`config.mk`:
```
export PLATFORM = ihp-sg13g2
export DESIGN_NAME = jpeg_sos_parser
export DESIGN_NICKNAME = d
export VERILOG_FILES = /design/src/rtl/jpeg_pkg.sv /design/src/rtl/jpeg_sos_parser.sv
export SDC_FILE = /design/constraint.sdc
export NUM_CORES = 1
export LEC_CHECK = 0
export ABC_AREA = 1
export BUFFER_PORTS_ARGS = -buffer_cell sg13g2_buf_2
export CAP_MARGIN = 15
export CORE_MARGIN = 20
export CORE_UTILIZATION = 57
export CTS_CLUSTER_DIAMETER = 200
export DETAILED_ROUTE_END_ITERATION = 10
export MAX_ROUTING_LAYER = Metal4
export PLACE_DENSITY = 0.81
export SETUP_SLACK_MARGIN = 0.1
export SLEW_MARGIN = 10
export SYNTH_ARGS = -nofsm -noshare
export SYNTH_HDL_FRONTEND = slang
export SYNTH_SLANG_ARGS = --single-unit
```
`constraint.sdc`:
```
create_clock -name clk -period 2.5 [get_ports clk]
set_input_delay 0.25 -clock clk [delete_from_list [all_inputs] [get_ports clk]]
set_output_delay 0.25 -clock clk [all_outputs]
set_load 0.01 [all_outputs]
```
`src/rtl/jpeg_pkg.sv`:
```
// Shared JPEG parser definitions.
//   M_SOS       : second byte of the Start-of-Scan marker (0xFFDA)
//   sos_state_t : SOS header parser state encoding
//   sos_err_t   : SOS header error codes reported on err_code
package jpeg_pkg;

    localparam logic [7:0] M_SOS = 8'hDA;

    typedef enum logic [3:0] {
        ST_IDLE   = 4'd0,
        ST_LEN_H  = 4'd1,
        ST_LEN_L  = 4'd2,
        ST_NS     = 4'd3,
        ST_CS     = 4'd4,
        ST_TSEL   = 4'd5,
        ST_SS     = 4'd6,
        ST_SE     = 4'd7,
        ST_APPROX = 4'd8,
        ST_DRAIN  = 4'd9
    } sos_state_t;

    typedef enum logic [1:0] {
        ERR_NONE = 2'd0,
        ERR_NS   = 2'd1,
        ERR_LEN  = 2'd2,
        ERR_SEL  = 2'd3
    } sos_err_t;

endpackage

```
`src/rtl/jpeg_sos_parser.sv`:
```
// Start-of-Scan header parser.
// Consumes the SOS segment payload (length bytes onward) after the marker
// detector pulses start. Validates Ls and Ns, checks the Huffman table
// selectors and latches per-component selections plus the progressive
// spectral / successive-approximation fields. A malformed header is reported
// on err/err_code and the remainder of the segment is drained so the upstream
// byte stream stays aligned to the next segment.
// Ports:
//   clk, rst               clock, synchronous active-high reset
//   start, abort           begin parse (ignored while busy) / drop current parse
//   in_valid/in_data/in_ready  byte stream, accepted on in_valid & in_ready
//   busy                   parser not idle
//   done, err              1-cycle result pulses; err_code holds until next start
//   ns, comp_id, dc_sel, ac_sel   scan component table, slot 0 in the LSBs
//   ss, se, ah, al         spectral selection and successive approximation
module jpeg_sos_parser
    import jpeg_pkg::*;
#(
    parameter int MAX_COMP = 4,
    parameter int NUM_HT   = 4,
    parameter int SEL_W    = 2
) (
    input  logic                      clk,
    input  logic                      rst,
    input  logic                      start,
    input  logic                      abort,
    input  logic                      in_valid,
    input  logic [7:0]                in_data,
    output logic                      in_ready,
    output logic                      busy,
    output logic                      done,
    output logic                      err,
    output logic [1:0]                err_code,
    output logic [2:0]                ns,
    output logic [8*MAX_COMP-1:0]     comp_id,
    output logic [SEL_W*MAX_COMP-1:0] dc_sel,
    output logic [SEL_W*MAX_COMP-1:0] ac_sel,
    output logic [7:0]                ss,
    output logic [7:0]                se,
    output logic [3:0]                ah,
    output logic [3:0]                al
);

    sos_state_t  state_reg;
    sos_err_t    err_code_reg;
    logic [15:0] ls_reg;
    logic [15:0] byte_cnt_reg;
    logic [2:0]  slot_reg;
    logic [2:0]  ns_reg;
    logic [7:0]  ss_reg;
    logic [7:0]  se_reg;
    logic [3:0]  ah_reg;
    logic [3:0]  al_reg;
    logic        done_reg;
    logic        err_reg;

    logic        accept;
    logic        clear_fields;
    logic [15:0] cnt_plus;
    logic [15:0] len_val;
    logic [15:0] exp_ls;
    logic [2:0]  slot_plus;
    logic        bad_ns;
    logic        bad_sel;
    sos_state_t  after_err;

    // in_ready is decoded from state only; abort masks it so the byte
    // presented alongside an abort stays with the upstream source.
    always_comb begin
        in_ready = 1'b0;
        case (state_reg)
            ST_LEN_H, ST_LEN_L, ST_NS, ST_CS, ST_TSEL,
            ST_SS, ST_SE, ST_APPROX, ST_DRAIN: in_ready = 1'b1;
            default:                           in_ready = 1'b0;
        endcase
        if (abort) begin
            in_ready = 1'b0;
        end
    end

    assign accept       = in_valid & in_ready;
    assign clear_fields = !abort && (state_reg == ST_IDLE) && start;
    assign cnt_plus     = byte_cnt_reg + 16'd1;
    assign len_val      = {ls_reg[15:8], in_data};
    assign exp_ls       = 16'd6 + {7'd0, in_data, 1'b0};
    assign slot_plus    = slot_reg + 3'd1;
    assign bad_ns       = (in_data == 8'd0) || (int'(in_data) > MAX_COMP);
    assign bad_sel      = (int'(in_data[7:4]) >= NUM_HT) || (int'(in_data[3:0]) >= NUM_HT);
    // If the offending byte was the last one of the segment there is nothing
    // left to drain.
    assign after_err    = (cnt_plus == ls_reg) ? ST_IDLE : ST_DRAIN;

    always_ff @(posedge clk) begin
        if (rst) begin
            state_reg    <= ST_IDLE;
            err_code_reg <= ERR_NONE;
            ls_reg       <= '0;
            byte_cnt_reg <= '0;
            slot_reg     <= '0;
            ns_reg       <= '0;
            ss_reg       <= '0;
            se_reg       <= '0;
            ah_reg       <= '0;
            al_reg       <= '0;
            done_reg     <= 1'b0;
            err_reg      <= 1'b0;
        end else begin
            done_reg <= 1'b0;
            err_reg  <= 1'b0;
            if (abort) begin
                state_reg <= ST_IDLE;
            end else if (state_reg == ST_IDLE) begin
                if (start) begin
                    err_code_reg <= ERR_NONE;
                    ls_reg       <= '0;
                    byte_cnt_reg <= '0;
                    slot_reg     <= '0;
                    ns_reg       <= '0;
                    ss_reg       <= '0;
                    se_reg       <= '0;
                    ah_reg       <= '0;
                    al_reg       <= '0;
                    state_reg    <= ST_LEN_H;
                end
            end else if (accept) begin
                byte_cnt_reg <= cnt_plus;
                case (state_reg)
                    ST_LEN_H: begin
                        ls_reg    <= {in_data, 8'h00};
                        state_reg <= ST_LEN_L;
                    end
                    ST_LEN_L: begin
                        ls_reg <= len_val;
                        if (len_val < 16'd8) begin
                            // Length is unusable, so no drain can be trusted.
                            err_reg      <= 1'b1;
                            err_code_reg <= ERR_LEN;
                            state_reg    <= ST_IDLE;
                        end else begin
                            state_reg <= ST_NS;
                        end
                    end
                    ST_NS: begin
                        if (bad_ns) begin
                            err_reg      <= 1'b1;
                            err_code_reg <= ERR_NS;
                            state_reg    <= after_err;
                        end else begin
                            ns_reg   <= in_data[2:0];
                            slot_reg <= '0;
                            if (ls_reg != exp_ls) begin
                                err_reg      <= 1'b1;
                                err_code_reg <= ERR_LEN;
                                state_reg    <= after_err;
                            end else begin
                                state_reg <= ST_CS;
                            end
                        end
                    end
                    ST_CS: begin
                        state_reg <= ST_TSEL;
                    end
                    ST_TSEL: begin
                        if (bad_sel) begin
                            err_reg      <= 1'b1;
                            err_code_reg <= ERR_SEL;
                            state_reg    <= after_err;
                        end else begin
                            slot_reg  <= slot_plus;
                            state_reg <= (slot_plus == ns_reg) ? ST_SS : ST_CS;
                        end
                    end
                    ST_SS: begin
                        ss_reg    <= in_data;
                        state_reg <= ST_SE;
                    end
                    ST_SE: begin
                        se_reg    <= in_data;
                        state_reg <= ST_APPROX;
                    end
                    ST_APPROX: begin
                        ah_reg    <= in_data[7:4];
                        al_reg    <= in_data[3:0];
                        done_reg  <= 1'b1;
                        state_reg <= ST_IDLE;
                    end
                    ST_DRAIN: begin
                        if (cnt_plus == ls_reg) begin
                            state_reg <= ST_IDLE;
                        end
                    end
                    default: begin
                        state_reg <= ST_IDLE;
                    end
                endcase
            end
        end
    end

    // Per-slot component storage. A slot is written only while it is the
    // current slot index; the selector is stored truncated even when it is
    // out of range so the partial header remains observable.
    generate
        for (genvar gi = 0; gi < MAX_COMP; gi++) begin : g_slot
            logic             hit;
            logic             cs_we;
            logic             tsel_we;
            logic [7:0]       cid_reg;
            logic [SEL_W-1:0] dc_reg;
            logic [SEL_W-1:0] ac_reg;

            assign hit     = (slot_reg == 3'(gi));
            assign cs_we   = accept && (state_reg == ST_CS) && hit;
            assign tsel_we = accept && (state_reg == ST_TSEL) && hit;

            always_ff @(posedge clk) begin
                if (rst || clear_fields) begin
                    cid_reg <= '0;
                    dc_reg  <= '0;
                    ac_reg  <= '0;
                end else begin
                    if (cs_we) begin
                        cid_reg <= in_data;
                    end
                    if (tsel_we) begin
                        dc_reg <= in_data[4 +: SEL_W];
                        ac_reg <= in_data[0 +: SEL_W];
                    end
                end
            end

            assign comp_id[8*gi +: 8]        = cid_reg;
            assign dc_sel[SEL_W*gi +: SEL_W] = dc_reg;
            assign ac_sel[SEL_W*gi +: SEL_W] = ac_reg;
        end
    endgenerate

    assign busy     = (state_reg != ST_IDLE);
    assign done     = done_reg;
    assign err      = err_reg;
    assign err_code = err_code_reg;
    assign ns       = ns_reg;
    assign ss       = ss_reg;
    assign se       = se_reg;
    assign ah       = ah_reg;
    assign al       = al_reg;

endmodule
```
==> impl_metrics.tcl, run 1 <==
set metrics [dict create \
    ff_latch_area_um2 5830 \
    die_w_um 179 \
    mostFrequentLayoutCell "nand2_1" \
    io_buffers 93 \
    violations "max-fanout violations" \
    drv_fanout 1 \
    p_clk_share_pct 46.2 \
    cts.path.max_buffers 3 \
    fill_cells 828 \
    setup.worst_path.start "byte_cnt_reg[1]" \
    top_usage_layer "Metal2" \
    syn_to_final_growth_pct 30.0 \
    drive_above_1_share_pct 14.7 \
    syn_avg_cell_area_um2 14.5 \
    p_leak_nw 377 \
    ys_seq_area_share_pct 52.6 \
    start_util_pct 58.5 \
    timing.rr.start "byte_cnt_reg[1]" \
    diodes 0 \
    routed_wl_um 24400 \
    coreArea_um2 18900 \
    gp_congestion 0.642 \
    cts_root_buf "buf_8" \
    worst_ir_drop_vdd_mv 15.7 \
    outcome "finished, violations left" \
    required_ps 2740 \
    grt_antenna_before_repair 0 \
    comb_power_share_pct 6.5 \
    yosysWarnings 1 \
    overflow 0 \
    netlist.area_leader.share_pct 52.6 \
    nets 1054 \
    wire_per_inst_um 23.3 \
    rsz0062_at_grt "no" \
    grt_pass1_vias 5711 \
    largest_reg_flops 32 \
    wl_metal4_um 1020 \
    h-tree-depth 5 \
    tightest_slew_ps 484 \
    hp-class "in2reg" \
    rr_worst_depth 15 \
    cts_buffers 49 \
    syn-cell-area_um2 11100 \
    die-area_um2 32200 \
    critPathKind "reg2reg" \
    clock_latency_ps 360 \
    wl_metal3_um 10500 \
    postLayoutCellArea_um2 14400 \
    cp_max_fo 5 \
    grt_pass1_wl_um 37300 \
    slew_headroom_pct 80.7 \
    grt_max_degree 17 \
    fin_total_pwr_mw 5.77 \
    p_int_mw 4.71 \
    worstHoldEndpoint "err_code[0]" \
    fin_skew_ps 3.83 \
    metal4_usage_pct 0.0853 \
    cts.clk_slew.worst_paths_ps 20 \
    period_needed_ps 2300 \
    tap_cells 0 \
    seqPwrFrac_pct 47.3 \
    hp-start "rst" \
    powerDensity_nw_per_um2 401 \
    use_metal2_pct 26.0 \
    hold_viol 0 \
    max-cap-violations 0 \
    ys_seq_elements 119 \
    cts_tree "done" \
    p_switching_mw 1.06 \
    grt_util_all_layers_pct 14.1 \
    netlist_instances 763 \
    place_area_um2 12800 \
    multi_input_area_um2 4420 \
    fin_util_pct 76.1 \
    drt-metal2-wl_um 13000 \
    holdWs_ps 70.2 \
    tns_ps 0 \
    dr.first_iter.drc_count 407 \
    rows 36 \
    max_freq_mhz 435 \
    fin_crit_sh_pct 91.9 \
    critPathLaunchType "flop" \
    crit_arrival_ps 2540 \
    reg2reg_slack_ps 200 \
    metal3_usage_pct 15.9 \
    switching_share_pct 18.3 \
    cts.sinks 119 \
    synth_area_leaders "dfrbpq_1, nand2_1, a21oi_1, inv_1, nor2_1" \
    final_antenna_net_count 0 \
    remaining_drc_errors 0 \
    cts_hold_buf 0 \
    finalMaxSlewViolations 0 \
    hpwlAfterDp_um 17500 \
    viasPerCell 5.57 \
    setup_violations 0 \
    synth.distinct_cells 26 \
    crit_path_end_kind "flop" \
    dr_total_vias 5842 \
    synth.largest_area_cell "dfrbpq_1" \
    die_h_um 179 \
    min_path_cells 2 \
    mostFrequentLayoutCells "nand2_1, tiehi, dfrbpq_1" \
    io_pins 94 \
    dr.pass1.iters 4 \
]
critical path: stages, from the launching register on:
cell and delay, ps:
dfrbpq_1 220, nand3_1 170, nor3_2 140, nand4_1 170
nor3_2 190, nand3_1 120, buf_4 100, nor3_2 160
xnor2_1 150, xor2_1 130, nand3_1 190, buf_1 120
nand2_1 70, nand3_1 110, nor2_1 80, nor2_1 50
metal layers:
metal / part of all wire, % / vias to the layer above
Metal5: 0 / -
Metal4: 4.2 / 0
Metal3: 43 / 163
Metal2: 53 / 2660
Metal1: - / 3019
cell usage after synthesis:
master / n
nand2b_1: 4
nor2b_1: 4
nor3_1: 30
inv_2: 2
a21o_1: 1
dfrbpq_1: 119
nor3_2: 3
xor2_1: 9
a221oi_1: 1
o21ai_1: 51
and3_1: 1
nor2b_2: 1
nor4_1: 5
a21oi_1: 103
buf_1: 32
buf_16: 1
tiehi: 1
nand4_1: 6
nand3_1: 32
a22oi_1: 5
xnor2_1: 13
nand2_2: 2
nor2_1: 64
nand2_1: 180
buf_4: 3
inv_1: 90
area by class of cell:
class,instances,share of cell area [%]
tie,119,5.99
clock buffer,49,10.4
inverter,92,3.50
timing repair buffer,145,8.54
multi-input combinational,515,30.7
sequential,119,40.5
clock inverter,9,0.340
worst max path at each step:
stage	end	slack [ps]	cells after the start
after floorplan	state_reg[0]	460	15
after global placement	state_reg[1]	250	15
after detailed placement	state_reg[2]	90	17
after CTS	state_reg[3]	150	17
after global routing	flop	60	15
final	flop	200	15
timing repair:
action / 4_1_cts / 5_1_grt
setup buffers: 1 / 9
endpoints found under the setup margin: 4 / 5
pin swaps: 1 / 8
cloned: 0 / 0
resized for setup: 0 / 3
stage by stage:
step,worst slack (ps),cells
2_1_floorplan,463,881
3_3_place_gp,254,979
3_5_place_dp,93.1,980
4_1_cts,153,1039
5_1_grt,61.1,1048
6_report,203,1048
power groups by stage:
stage          logic (mW)  registers [mW]  clock network (mW)
6_report            0.378            2.73                2.66
5_1_grt             0.421            2.73                2.79
4_1_cts             0.368            2.73                2.67
3_5_place_dp        0.359            2.75                   0
3_3_place_gp        0.353            2.74                   0
2_1_floorplan       0.238            2.74                   0
cells by family after synthesis:
group | Yosys count | share of synthesized area, %
simple gates | 332 | 23.7
compound gates | 161 | 13.3
buf+inv | 128 | 7.45
flops | 119 | 52.6
xor+xnor | 22 | 2.88
other cells | 1 | 0.0655
Note: power is estimated with default switching activity, not from simulation.
==> run 2, diff against run 1 <==
ABC_AREA = unset   (was 1)
CORE_MARGIN = 24   (was 20)
CORE_UTILIZATION = 58   (was 57)
MAX_ROUTING_LAYER = unset   (was Metal4)
PLACE_DENSITY = 0.82   (was 0.81)
==> impl_metrics.tcl, run 2 <==
set metrics [dict create \
    io_buffers 93 \
    cts.clk_slew.worst_paths_ps 20 \
    cp_num_cells 9 \
    path_cells "nor2_2, and2_2, inv_4, mux2_1, or2_1, nor3_2, buf_1, nand3_1, a21oi_1" \
    violations "max-fanout violations" \
    reg2reg_to "se[6]" \
    clock_latency_ps 360 \
    dr.pass1.iters 5 \
    tightest_slew_ps 519 \
    rsz0062_at_grt "no" \
    cts-resized-gates 0 \
    fin_crit_sh_pct 76.3 \
    critPathSlowestCell "nor3_2" \
    postLayoutCellArea_um2 15000 \
    overflow 0 \
    p_clk_share_pct 48.2 \
    hp-start "in_data[2]" \
    cts_root_buf "buf_8" \
    diodes 0 \
    outcome "finished, violations left" \
    routed_wl_um 26700 \
    die_w_um 191 \
    fin_util_pct 74.9 \
    p_int_mw 4.58 \
    io_pins 94 \
    wire_per_inst_um 25.8 \
    grt_antenna_before_repair 0 \
    synth_area_leaders "dfrbpq_1, a21oi_1, nand2_1, o21ai_1, buf_1" \
    synth-compound-area-share_pct 14.6 \
    tap_cells 0 \
    synth_comb_area_leader "simple AND/OR/NAND/NOR gates" \
    h-tree-depth 5 \
    syn_to_final_growth_pct 25.7 \
    drive_above_1_share_pct 15.2 \
    p_leak_nw 404 \
    synth_simple_gate_area_share_pct 25.6 \
    ys_seq_area_share_pct 48.9 \
    largest_reg_flops 32 \
    critPathLaunchType "flop" \
    cts.sinks 119 \
    slew_headroom_pct 79.3 \
    syn-cell-area_um2 11900 \
    max-cap-violations 0 \
    fin_skew_ps 4.87 \
    required_ps 2730 \
    grt_pass1_vias 6106 \
    synth-xor-area-share_pct 2.43 \
    fill_cells 913 \
    cts_buffers 49 \
    worst-path-buf-inv 2 \
    die_h_um 191 \
    start_util_pct 59.6 \
    switching_share_pct 16.9 \
    grt_pass1_wl_um 41400 \
    place_area_um2 13400 \
    cts_hold_buf 0 \
    die-area_um2 36600 \
    worst_ir_drop_vdd_mv 9.98 \
    dr.first_iter.drc_count 428 \
    p_switching_mw 0.934 \
    finalMaxSlewViolations 0 \
    comb_power_share_pct 4.3 \
    rows 37 \
    mostFrequentLayoutCell "nand2_1" \
    crit_arrival_ps 2140 \
    dr_total_vias 6215 \
    post-synth-top-count-cell "nand2_1" \
    setup_violations 0 \
    coreArea_um2 20000 \
    netlist.area_leader.share_pct 48.9 \
    final_antenna_net_count 0 \
    critPathKind "reg2reg" \
    muxShareOfSynthArea_pct 2.59 \
    drv_fanout 1 \
    reg2reg_slack_ps 590 \
    seqPwrFrac_pct 47.5 \
    yosysWarnings 1 \
    cts_tree "done" \
    holdWs_ps 116 \
    place_ws_ps 554 \
    rr_worst_depth 9 \
    max_freq_mhz 524 \
    crit_path_end_kind "flop" \
    netlist_instances 785 \
    gp_congestion 0.516 \
    post-cts-setup-buffers 0 \
    nets 1042 \
    viasPerCell 6.00 \
    remaining_drc_errors 0 \
    hp-class "in2reg" \
    cp_top_family "simple AND/OR/NAND/NOR gates" \
    ys_dominant_reg_cell "dfrbpq_1" \
    cp_max_fo 8 \
    grt_util_all_layers_pct 9.85 \
    setup.worst_path.start "state_reg[3]" \
    mostFrequentLayoutCells "nand2_1, dfrbpq_1, tiehi" \
    cp-endpoint "se[6]" \
    synth.largest_area_cell "dfrbpq_1" \
    hpwlAfterDp_um 20000 \
    syn_avg_cell_area_um2 15.2 \
    cts.path.max_buffers 3 \
    ys_top_cells_by_count "nand2_1, dfrbpq_1, a21oi_1, o21ai_1, buf_1" \
    fin_ws_ps 593 \
    critPathMaxStageDelay_ps 290 \
    synth.distinct_cells 34 \
    grt_max_degree 17 \
    period_needed_ps 1910 \
    tns_ps 0 \
    powerDensity_nw_per_um2 368 \
    ys_seq_elements 119 \
    hold_viol 0 \
    timing.rr.start "state_reg[3]" \
]
run 2: cell count changes after synthesis, sizes merged, moves of 10 or more:
cell,before,now
mux2,0,17
buf,36,70
and2,0,21
nor3,33,19
o21ai,51,62
nand2b,4,24
nor2,64,54
inv,92,24
nand2,182,121
nor2b,5,18
run 2: power groups by stage:
| stage | registers, mW | clock network [mW] | logic, mW |
|---|---|---|---|
| 3_5_place_dp | 2.64 | 0 | 0.226 |
| 4_1_cts | 2.62 | 2.67 | 0.228 |
| 6_report | 2.62 | 2.66 | 0.236 |
| 2_1_floorplan | 2.63 | 0 | 0.161 |
| 5_1_grt | 2.62 | 2.76 | 0.259 |
| 3_3_place_gp | 2.63 | 0 | 0.224 |
run 2: worst min path at each step:
| stage | endpoint | slack, ps | cells after the start |
|---|---|---|---|
| floorplan | byte_cnt_reg[15] | 280 | 1 |
| global placement | g_slot[3].cid_reg[6] | 280 | 2 |
| detailed placement | g_slot[0].cid_reg[4] | 290 | 2 |
| CTS | g_slot[3].cid_reg[2] | 80 | 3 |
| global route | g_slot[3].cid_reg[2] | 90 | 3 |
| finish | g_slot[2].cid_reg[2] | 120 | 3 |
run 2: area by class of cell:
type | count | area (µm²) | area share, %
multi-input cells | 571 | 5390 | 35.9
inverters | 24 | 136 | 0.908
tie cells | 119 | 864 | 5.76
clock inverters | 9 | 49.0 | 0.327
flip-flops and latches | 119 | 5830 | 38.9
clock buffers | 49 | 1500 | 10.0
repair buffers | 145 | 1220 | 8.16
run 2: worst register-to-register path, stage delays in order, from the launching register on:
cell      delay, ps
dfrbpq_1        250
nor2_2          140
and2_2          160
inv_4            60
mux2_1          200
or2_1           250
nor3_2          290
buf_1           220
nand3_1         130
a21oi_1          90
run 2: logic make-up after synthesis:
logic type | after synthesis
xor+xnor | 20
flops | 119
buf+inv | 94
simple gates | 348
compound gates | 186
other cells | 1
mux | 17
run 2: per-stage QoR:
step           power, mW  instances
6_report            5.51       1036
5_1_grt             5.64       1036
4_1_cts             5.51       1036
3_5_place_dp        2.86        978
3_3_place_gp        2.86        978
2_1_floorplan       2.79        903
run 2: layer usage:
layer	track usage, %	routed length, µm	up-vias
Metal5	0	34	-
Metal4	0.159	1210	8
Metal3	15.0	11600	234
Metal2	25.4	13900	2838
Metal1	-	-	3135
==> run 3, diff against run 2 <==
CORE_UTILIZATION = 53   (was 58)
PLACE_DENSITY = 0.79   (was 0.82)
clock period = 1.6 ns   (was 2.5 ns; I/O delays follow)
==> impl_metrics.tcl, run 3 (same netlist as run 2, synthesis figures left out) <==
set metrics [dict create \
    finalMaxSlewViolations 0 \
    diodes 0 \
    grt_util_all_layers_pct 9.27 \
    reg2reg_slack_ps 110 \
    mostFrequentLayoutCells "nand2_1, tiehi, dfrbpq_1" \
    path_cells "nand4_1, buf_2, nor4_2, buf_2, or4_1, nand4_1, nand4_1, o21ai_1, buf_2, a21oi_1" \
    clock_latency_ps 360 \
    die_w_um 198 \
    cts_tree "done" \
    routed_wl_um 27400 \
    tns_ps 0 \
    remaining_drc_errors 0 \
    crit_path_end_kind "flop" \
    drive_above_1_share_pct 18.6 \
    max_freq_mhz 672 \
    critPathKind "reg2reg" \
    dr_total_vias 6367 \
    dr.pass1.iters 8 \
    io_pins 94 \
    p_leak_nw 495 \
    mostFrequentLayoutCell "nand2_1" \
    violations "max-fanout violations" \
    die-area_um2 39200 \
    worst_ir_drop_vdd_mv 13.0 \
    postLayoutCellArea_um2 15700 \
    grt_pass1_wl_um 41700 \
    required_ps 1830 \
    setup_violations 0 \
    place_area_um2 13800 \
    nets 1108 \
    cts.path.max_buffers 3 \
    rr_worst_depth 10 \
    fin_crit_sh_pct 93.0 \
    overflow 0 \
    cts_buffers 49 \
    timing.rr.start "byte_cnt_reg[0]" \
    largest_reg_flops 32 \
    period_needed_ps 1490 \
    grt_max_degree 17 \
    cts.sinks 119 \
    hpwlAfterDp_um 20100 \
    cp_max_fo 6 \
    setup.worst_path.start "byte_cnt_reg[0]" \
    coreArea_um2 22100 \
    critPathMaxStageDelay_ps 200 \
    place_ws_ps -17.6 \
    rsz0062_at_grt "yes" \
    start_util_pct 54.0 \
    critPathLaunchType "flop" \
    critPathSlowestCell "dfrbpq_2" \
    grt_pass1_vias 6116 \
    h-tree-depth 5 \
    wire_per_inst_um 24.9 \
    io_buffers 93 \
    tap_cells 0 \
    powerDensity_nw_per_um2 553 \
    viasPerCell 5.78 \
    outcome "finished, violations left" \
    final_antenna_net_count 0 \
    hold_viol 0 \
    cts.clk_slew.worst_paths_ps 20 \
    crit_arrival_ps 1720 \
    gp_congestion 0.512 \
    fin_skew_ps 5.57 \
    rows 39 \
    wl_metal4_um 1560 \
    drt-metal2-wl_um 14100 \
    hp-class "in2reg" \
    grt_antenna_before_repair 0 \
    tightest_slew_ps 275 \
    cts_root_buf "buf_8" \
    drv_fanout 1 \
    slew_headroom_pct 89.0 \
    die_h_um 198 \
    max-cap-violations 0 \
    syn_to_final_growth_pct 31.8 \
    wl_metal3_um 11700 \
    fin_ws_ps 112 \
    dr.first_iter.drc_count 417 \
]
[run 3: changes by cell type in the layout (fill, tap and decap cells not counted), moves of 5 or more]
cell and delta:
buf_1 +38, buf_2 +16, dfrbpq_1 -8, dfrbpq_2 +8
buf_4 +6, buf_8 +5
[run 3: final cells by class]
class,count,area [µm²]
Inverter,24,136
Clock buffer,49,1500
Fill cell,1048,6360
Multi-Input combinational cell,571,5450
Tie cell,119,864
Timing Repair Buffer,211,1870
Sequential cell,119,5840
Clock inverter,9,49.0
[run 3: repair_timing]
item,CTS,global route
pin swaps,10,26
resized for setup,10,28
endpoints found under the setup margin,29,91
hold buffers,1,0
setup buffers,2,21
hold endpoints to repair,1,0
[run 3: critical path, delay by kind of cell (launching register included)]
| family | cells | cell delay [ps] |
|---|---|---|
| and+or+nand+nor | 5 | 640 |
| DFF | 1 | 200 |
| buffers and inverters | 3 | 370 |
| AOI/OAI and AO/OA | 2 | 150 |
[run 3: worst min path at each step]
stage                                    start              endpoint  slack (ps)  depth (start not counted)
after floorplan               byte_cnt_reg[15]      byte_cnt_reg[15]         280                          1
after detailed placement           err_code[0]           err_code[0]         290                          2
after global routing                in_data[5]            ls_reg[13]          20                          3
after global placement    g_slot[0].cid_reg[6]  g_slot[0].cid_reg[6]         280                          2
after CTS                           in_data[5]            ls_reg[13]          10                          3
final                               in_data[5]            ls_reg[13]          20                          3
[run 3: routing by layer]
metal / up-vias / GRT usage, % / share of wire, %
Metal1: 3271 / - / -
Metal2: 2848 / 23.4 / 51
Metal3: 246 / 14.3 / 43
Metal4: 2 / 0.453 / 5.7
Metal5: - / 0 / 0.21
[run 3: per-stage QoR]
stage | power [mW] | hold slack, ps | util, % | cells
after floorplan | 4.36 | 281 | - | 903
after global placement | 4.49 | 282 | 62.5 | 1020
after detailed placement | 4.49 | 288 | 62.5 | 1020
after CTS | 8.67 | 12.3 | 69.8 | 1081
after global routing | 8.92 | 21.4 | 71.2 | 1102
final | 8.68 | 23.1 | 71.2 | 1102
[run 3: power by group]
group | total [mW] | switching, mW | internal, mW
Sequential | 4.08 | 0.0120 | 4.07
Combinational | 0.424 | 0.276 | 0.147
Clock | 4.18 | 1.20 | 2.97
Total | 8.68 | 1.49 | 7.19
